`config.mk`:
```
export PLATFORM = asap7
export DESIGN_NAME = pc_next_unit
export DESIGN_NICKNAME = d
export VERILOG_FILES = /design/src/rtl/pc_next_unit.sv
export SDC_FILE = /design/constraint.sdc
export NUM_CORES = 1
export LEC_CHECK = 0
export ABC_AREA = 0
export ABC_CLOCK_PERIOD_IN_PS = 675
export BUFFER_PORTS_ARGS = -buffer_cell BUFx2_ASAP7_75t_R
export CAP_MARGIN = 30
export CELL_PAD_IN_SITES_DETAIL_PLACEMENT = 0
export CELL_PAD_IN_SITES_GLOBAL_PLACEMENT = 1
export CORE_UTILIZATION = 48
export CORNER = BC
export DETAILED_ROUTE_END_ITERATION = 8
export HOLD_SLACK_MARGIN = 10.0
export PLACE_DENSITY = 0.94
export SETUP_SLACK_MARGIN = 50.0
export SYNTH_ARGS = -nofsm -noshare
export SYNTH_HDL_FRONTEND = slang
export SYNTH_SLANG_ARGS = --single-unit
```
`constraint.sdc`:
```
# times in ps, capacitances in fF
create_clock -name clk -period 675 [get_ports clk]
set_input_delay 168.75 -clock clk [delete_from_list [all_inputs] [get_ports clk]]
set_output_delay 168.75 -clock clk [all_outputs]
set_load 1 [all_outputs]
```
`src/rtl/pc_next_unit.sv`:
```
// Fetch PC register: PC+4 advance, stall hold, branch redirect with flush and mispredict counter.
// Optional direct-mapped BTB predictor compiled in when PC_BTB_EN is defined.
module pc_next_unit #(
  parameter int                 ADDR_W       = 64,
  parameter int                 COND_OFS_W   = 19,
  parameter int                 UNCOND_OFS_W = 26,
  parameter logic [ADDR_W-1:0]  RESET_PC     = '0,
  parameter int                 BTB_DEPTH    = 8
) (
  input  logic              clk,
  input  logic              reset,
  input  logic              stall,
  output logic [ADDR_W-1:0] pc,
  output logic              pred_taken,
  input  logic              br_valid,
  input  logic              br_taken,
  input  logic              br_pred_taken,
  input  logic              uncond_br,
  input  logic [31:0]       br_instr,
  input  logic [ADDR_W-1:0] br_pc,
  output logic              flush,
  output logic [31:0]       mispredict_cnt
);

  logic [ADDR_W-1:0] ofs;
  logic [ADDR_W-1:0] tgt;
  logic [ADDR_W-1:0] fall;
  logic [ADDR_W-1:0] pred_tgt;
  logic [ADDR_W-1:0] pc_nxt;
  logic              redirect;

  // Conditional offset sits at [23:5]; unconditional at [25:0]
  always_comb begin
    ofs = '0;
    if (uncond_br)
      ofs = {{(ADDR_W-UNCOND_OFS_W){br_instr[UNCOND_OFS_W-1]}}, br_instr[UNCOND_OFS_W-1:0]};
    else
      ofs = {{(ADDR_W-COND_OFS_W){br_instr[COND_OFS_W+4]}}, br_instr[COND_OFS_W+4:5]};
  end

  assign tgt      = br_pc + (ofs << 2);
  assign fall     = br_pc + ADDR_W'(4);
  assign redirect = br_valid & (br_taken != br_pred_taken);
  assign flush    = redirect & ~reset;

  always_comb begin
    pc_nxt = pc + ADDR_W'(4);
    if (redirect)
      pc_nxt = br_taken ? tgt : fall;
    else if (stall)
      pc_nxt = pc;
    else if (pred_taken)
      pc_nxt = pred_tgt;
  end

  always_ff @(posedge clk) begin
    if (reset) begin
      pc             <= RESET_PC;
      mispredict_cnt <= '0;
    end else begin
      pc <= pc_nxt;
      if (redirect && mispredict_cnt != 32'hFFFF_FFFF)
        mispredict_cnt <= mispredict_cnt + 32'd1;
    end
  end

`ifdef PC_BTB_EN
  localparam int IDX_W = $clog2(BTB_DEPTH);
  localparam int TAG_W = ADDR_W - 2;

  logic [BTB_DEPTH-1:0] btb_valid;
  logic [TAG_W-1:0]     btb_tag [BTB_DEPTH];
  logic [ADDR_W-1:0]    btb_tgt [BTB_DEPTH];
  logic [IDX_W-1:0]     rd_idx;
  logic [IDX_W-1:0]     wr_idx;
  logic                 unused_ok;

  assign rd_idx     = pc[2 +: IDX_W];
  assign wr_idx     = br_pc[2 +: IDX_W];
  assign pred_taken = btb_valid[rd_idx] && (btb_tag[rd_idx] == pc[ADDR_W-1:2]);
  assign pred_tgt   = btb_tgt[rd_idx];
  assign unused_ok  = ^br_instr[31:26];

  // Writes land at the clock edge, so a same-cycle lookup sees the old entry
  always_ff @(posedge clk) begin
    if (reset) begin
      btb_valid <= '0;
    end else if (br_valid) begin
      if (br_taken)
        btb_valid[wr_idx] <= 1'b1;
      else if (btb_tag[wr_idx] == br_pc[ADDR_W-1:2])
        btb_valid[wr_idx] <= 1'b0;
    end
  end

  always_ff @(posedge clk) begin
    if (!reset && br_valid && br_taken) begin
      btb_tag[wr_idx] <= br_pc[ADDR_W-1:2];
      btb_tgt[wr_idx] <= tgt;
    end
  end
`else
  logic unused_ok;

  assign pred_taken = 1'b0;
  assign pred_tgt   = '0;
  assign unused_ok  = ^{br_instr[31:26], 32'(BTB_DEPTH)};
`endif

endmodule

```
Word-level counts from Yosys, hierarchy flattened
Cells that the tools add are included.
W data, S select, Z words.
- register bits: 96
- bits of input ports: 103
- output and inout port bits: 98
- logic and storage cells: 17
- $add $sub $neg: 4
- equality and inequality tests: 3
- muxes and demuxes: 4
- bitwise logic cells: 3
- reductions and logical operators: 1
- operator list (cell ; number):
    $mux W64 ; 3
    $add A64 B3 Y64 const B ; 2
    $add A64 B64 Y64 ; 1
    $mux W62 ; 1
    $add A32 B1 Y32 const B ; 1
    $ne A32 B32 Y1 const B ; 1
    $and A1 B1 Y1 ; 2
    $ne A2 B1 Y1 const B ; 1
    $logic_and A1 B1 Y1 ; 1
    $ne A1 B1 Y1 ; 1
    $not A1 Y1 ; 1

Logic depth before layout (Yosys ltp)
- word-level depth: 4
- depth in mapped cells: 15
- gate-level depth less buffers: 12

Worst setup path after synthesis
Ideal clock, no wire load.
- path type: input -> register
- start point: input port uncond_br
- end point: register pc[49]
- library setup time: 10.1 ps
- data arrival time: 476.8 ps
- required time: 664.9 ps
- path slack: 188.1 ps
- stages on the path: 14
- path buffers: 2
- path through: BUFx2 > INVx1 > BUFx2 > AO211x2 > AND4x1 > OA31x2 > AND4x1 > OA21x2 > OA31x2 > AO21x1 > AO221x1 > AO21x1 > XNOR2x2 > OA211x2
- word-level cells in the longest chain between the ends: 4
- ends and longest elaborated chain (what ; line ; text):
    start, declared ; 18 ; input logic uncond_br,
    $mux W62 ; 35 ; if (uncond_br)
    $add A64 B64 Y64 ; 41 ; assign tgt = br_pc + (ofs << 2);
    $mux W64 ; 49 ; pc_nxt = br_taken ? tgt : fall;
    $mux W64 ; 48 ; if (redirect)
    end signal, assigned ; 61 ; pc <= pc_nxt;
    end, declared ; 13 ; output logic [ADDR_W-1:0] pc,
No other way between the ends.
A chain may end at the register's enable or synchronous reset.

Worst setup path after layout
- start point: input port uncond_br
- end point: register pc[59]
The elaborated chain is that of the path after synthesis.

==> impl_metrics.toml <==
[critical_path]
worst-r2r-setup-slack_ps = 247
crit_chain = "BUFx2, AND2x2, AO21x1, AND2x2, BUFx6f, AO32x1, NAND2x1, OR2x2, OA222x2, OAI21x1, AND4x1, AO21x1, XNOR2x2, AOI21x1"
worstReg2RegStart = "pc[2]"
cp.arrival_ps = 565
crit_cells = 14
worst-setup-path-type = "in2reg"
r2r-end = "pc[63]"
path_delay_family = "compound AO/OA/AOI/OAI gates"
worstPathMaxFanout = 47
critPathLaunchType = "input pin"
slowest_stage = "AND2x2"
worst-endpoint-required_ps = 712
cp.buffers_inverters = 2
critPathMaxStageDelay_ps = 56
end_kind = "flop"
r2r_cells = 12

[synthesis]
yosys_most_used_dff = "DFFHQNx1"
synth_common_cells = "148 x INVx1, 140 x AO21x1, 127 x XNOR2x2"
syn_area_um2 = 154
synth-xor-area-share = 0.153
synth_compound_area_frac = 0.285
synth-seq-cells = 96
syn_nets = 1458
ys_seq_area_frac = 0.182
synth_top_area_cell = "DFFHQNx1"
synth_top_area_frac = 0.182
synth_comb_area_leader = "simple AND/OR/NAND/NOR gates"
yosysMostFrequentCell = "INVx1"
syn_inst = 1355
synth_cell_type_count = 40
synthSimpleGateAreaFrac = 0.289
yosys.area_share.adder = 0.0136
synthArstFlopShare = 0
syn_avg_cell_area_um2 = 0.114
synth_warnings = 1
synth.area.top_cells = "DFFHQNx1 18%, XNOR2x2 13%, AO21x1 8.0%, AND2x2 6.0%, OA21x2 4.4%"

[floorplan]
die_area_um2 = 397
std_cell_rows = 66
ios = 201
die_w_um = 19.9
fp.coreArea_um2 = 319
start_util = 0.484
chipHeight_um = 19.9

[outcome]
status = "complete, no violations"

[timing]
fin_crit_ps = 528
fmax_ghz = 1.89
finalCritPeriodShare = 0.782
slew_headroom = 0.509
maxSlewViolCount = 0
final_hold_viol_count = 0
setup_tns_ps = 0
worst_clock_skew_ps = 4.55
setup_viol = 0
rsz0062_at_grt = "no"
final.setup.worst_slack_ps = 147
tightest_slew_ps = 157

[route]
m2_length_um = 1430
wl_m4_um = 468
num_vias = 13000
viasPerCell = 7.97
drc = 0
drt_wl_total_um = 3720
wl_m3_um = 1710
drtIter0Drc = 428
route.detailed.wl_per_inst_um = 2.28
first_pass_iters = 4
ant_nets = 0

[final_layout]
drive_gt1_frac = 0.438
final_cells = 1631
num_antenna_cells = 0
layout.nets = 1597
fillers = 1790
area_growth_pct = 9.92
utilization = 0.532

[grt]
grt_pass1_vias = 11700
overflow = 0
grt_max_degree = 74
grt_use_total = 0.111
grt_pass1_wl_um = 5720

[pwr]
p_leak_nw = 114
power.total_mw = 0.678
p_per_area_mw_per_mm2 = 4000
vdd_drop_max_v = 0.00142

[clock_tree]
cts_hold_buf = 0
clkSlewWorstSetupHoldPaths_ps = 24
cts_setup_buffers = 0
numCtsBuffers = 9
clk_latency_ps = 51
cts_resized = 0
clock_sinks = 96
h-tree-depth = 3
cts_tree = "done"
clockRootBuffer = "BUFx4"
cts_buffer_depth = 2

[place]
post-place-ws_ps = 113
dp_cells = 1615
gp_congestion = 0.604
dp_hpwl_um = 2980
port_buffers = 193

[hold_path]
holdPathStages = 1
min_to = "mispredict_cnt[13]"
hp-class = "reg2reg"
hp-start = "mispredict_cnt[13]"

[run]
max_cap_viol_count = 0
==> worst register-to-register path: stages, from the launching register on <==
cell      delay, ps
DFFHQNx1         52
OR5x1            41
OR4x2            43
OR4x1            37
OR4x1            43
OR4x1            37
OR3x1            31
OR3x2            32
OR3x1            31
OR3x1            27
XNOR2x1          16
AO32x1           22
OA21x2           17
==> report_power, final <==
group          switching [mW]  internal (mW)  leakage (nW)  total [mW]
Combinational           0.144          0.161          96.8       0.305
Clock                  0.0794         0.0432          1.19       0.123
Sequential             0.0177          0.233          15.6       0.251
Total                   0.241          0.437           114       0.678
==> how the worst max path moves through the flow <==
stage          startpoint  endpoint
6_report        uncond_br    pc[59]
2_1_floorplan   uncond_br    pc[49]
3_3_place_gp    uncond_br    pc[59]
3_5_place_dp    uncond_br    pc[59]
5_1_grt         uncond_br    pc[59]
4_1_cts         uncond_br    pc[59]
==> cells by family (layout without fill, tap and decap cells) <==
| kind of cell | after synthesis | in the layout |
|---|---|---|
| and+or+nand+nor | 476 | 476 |
| AOI/OAI and AO/OA | 397 | 397 |
| buffers and inverters | 222 | 366 |
| xor gates and xnor gates | 147 | 147 |
| DFF | 96 | 96 |
| adders and majority gates | 16 | 16 |
| other | 1 | 1 |
==> per-stage QoR <==
step                      hold slack (ps)  area (µm²)
after floorplan                      41.5         154
after global placement               44.7         168
after detailed placement             44.5         168
after CTS                            45.2         169
after global routing                 48.2         169
final                                45.4         169
==> cells in the final DEF (no fill, tap or decap), types with 32 or more instances in the layout <==
cell type	instances
OA211x2	44
OR2x2	37
OAI21x1	32
DFFHQNx1	96
OR4x1	41
AND3x1	71
BUFx2	194
AND2x2	106
AO32x1	35
OR3x1	55
OA21x2	67
INVx1	148
XNOR2x2	127
NAND2x1	71
AO21x1	140
==> metal layers <==
metal,GRT usage,up-vias,part of all wire
M1,-,5070,-
M7,0,-,0
M3,0.214,928,0.46
M5,0.0219,0,0.030
M6,0,0,0
M4,0.0268,133,0.13
M2,0.277,6876,0.38
==> registers in the layout, indices dropped and copies added, names as in the netlist <==
register and flops:
mispredict_cnt 32, pc 64
==> final cells by class <==
type	count	area (µm²)	area share
multi-input cells	1036	114	0.674
clock inverters	5	0.685	0.00405
inverters	148	6.47	0.0382
repair buffers	202	15.0	0.0884
clock buffers	11	1.11	0.00654
flip-flops and latches	96	28.0	0.165
well taps	132	3.85	0.0227
tie cells	1	0.0437	0.000258
Note: power is estimated with default switching activity, not from simulation.
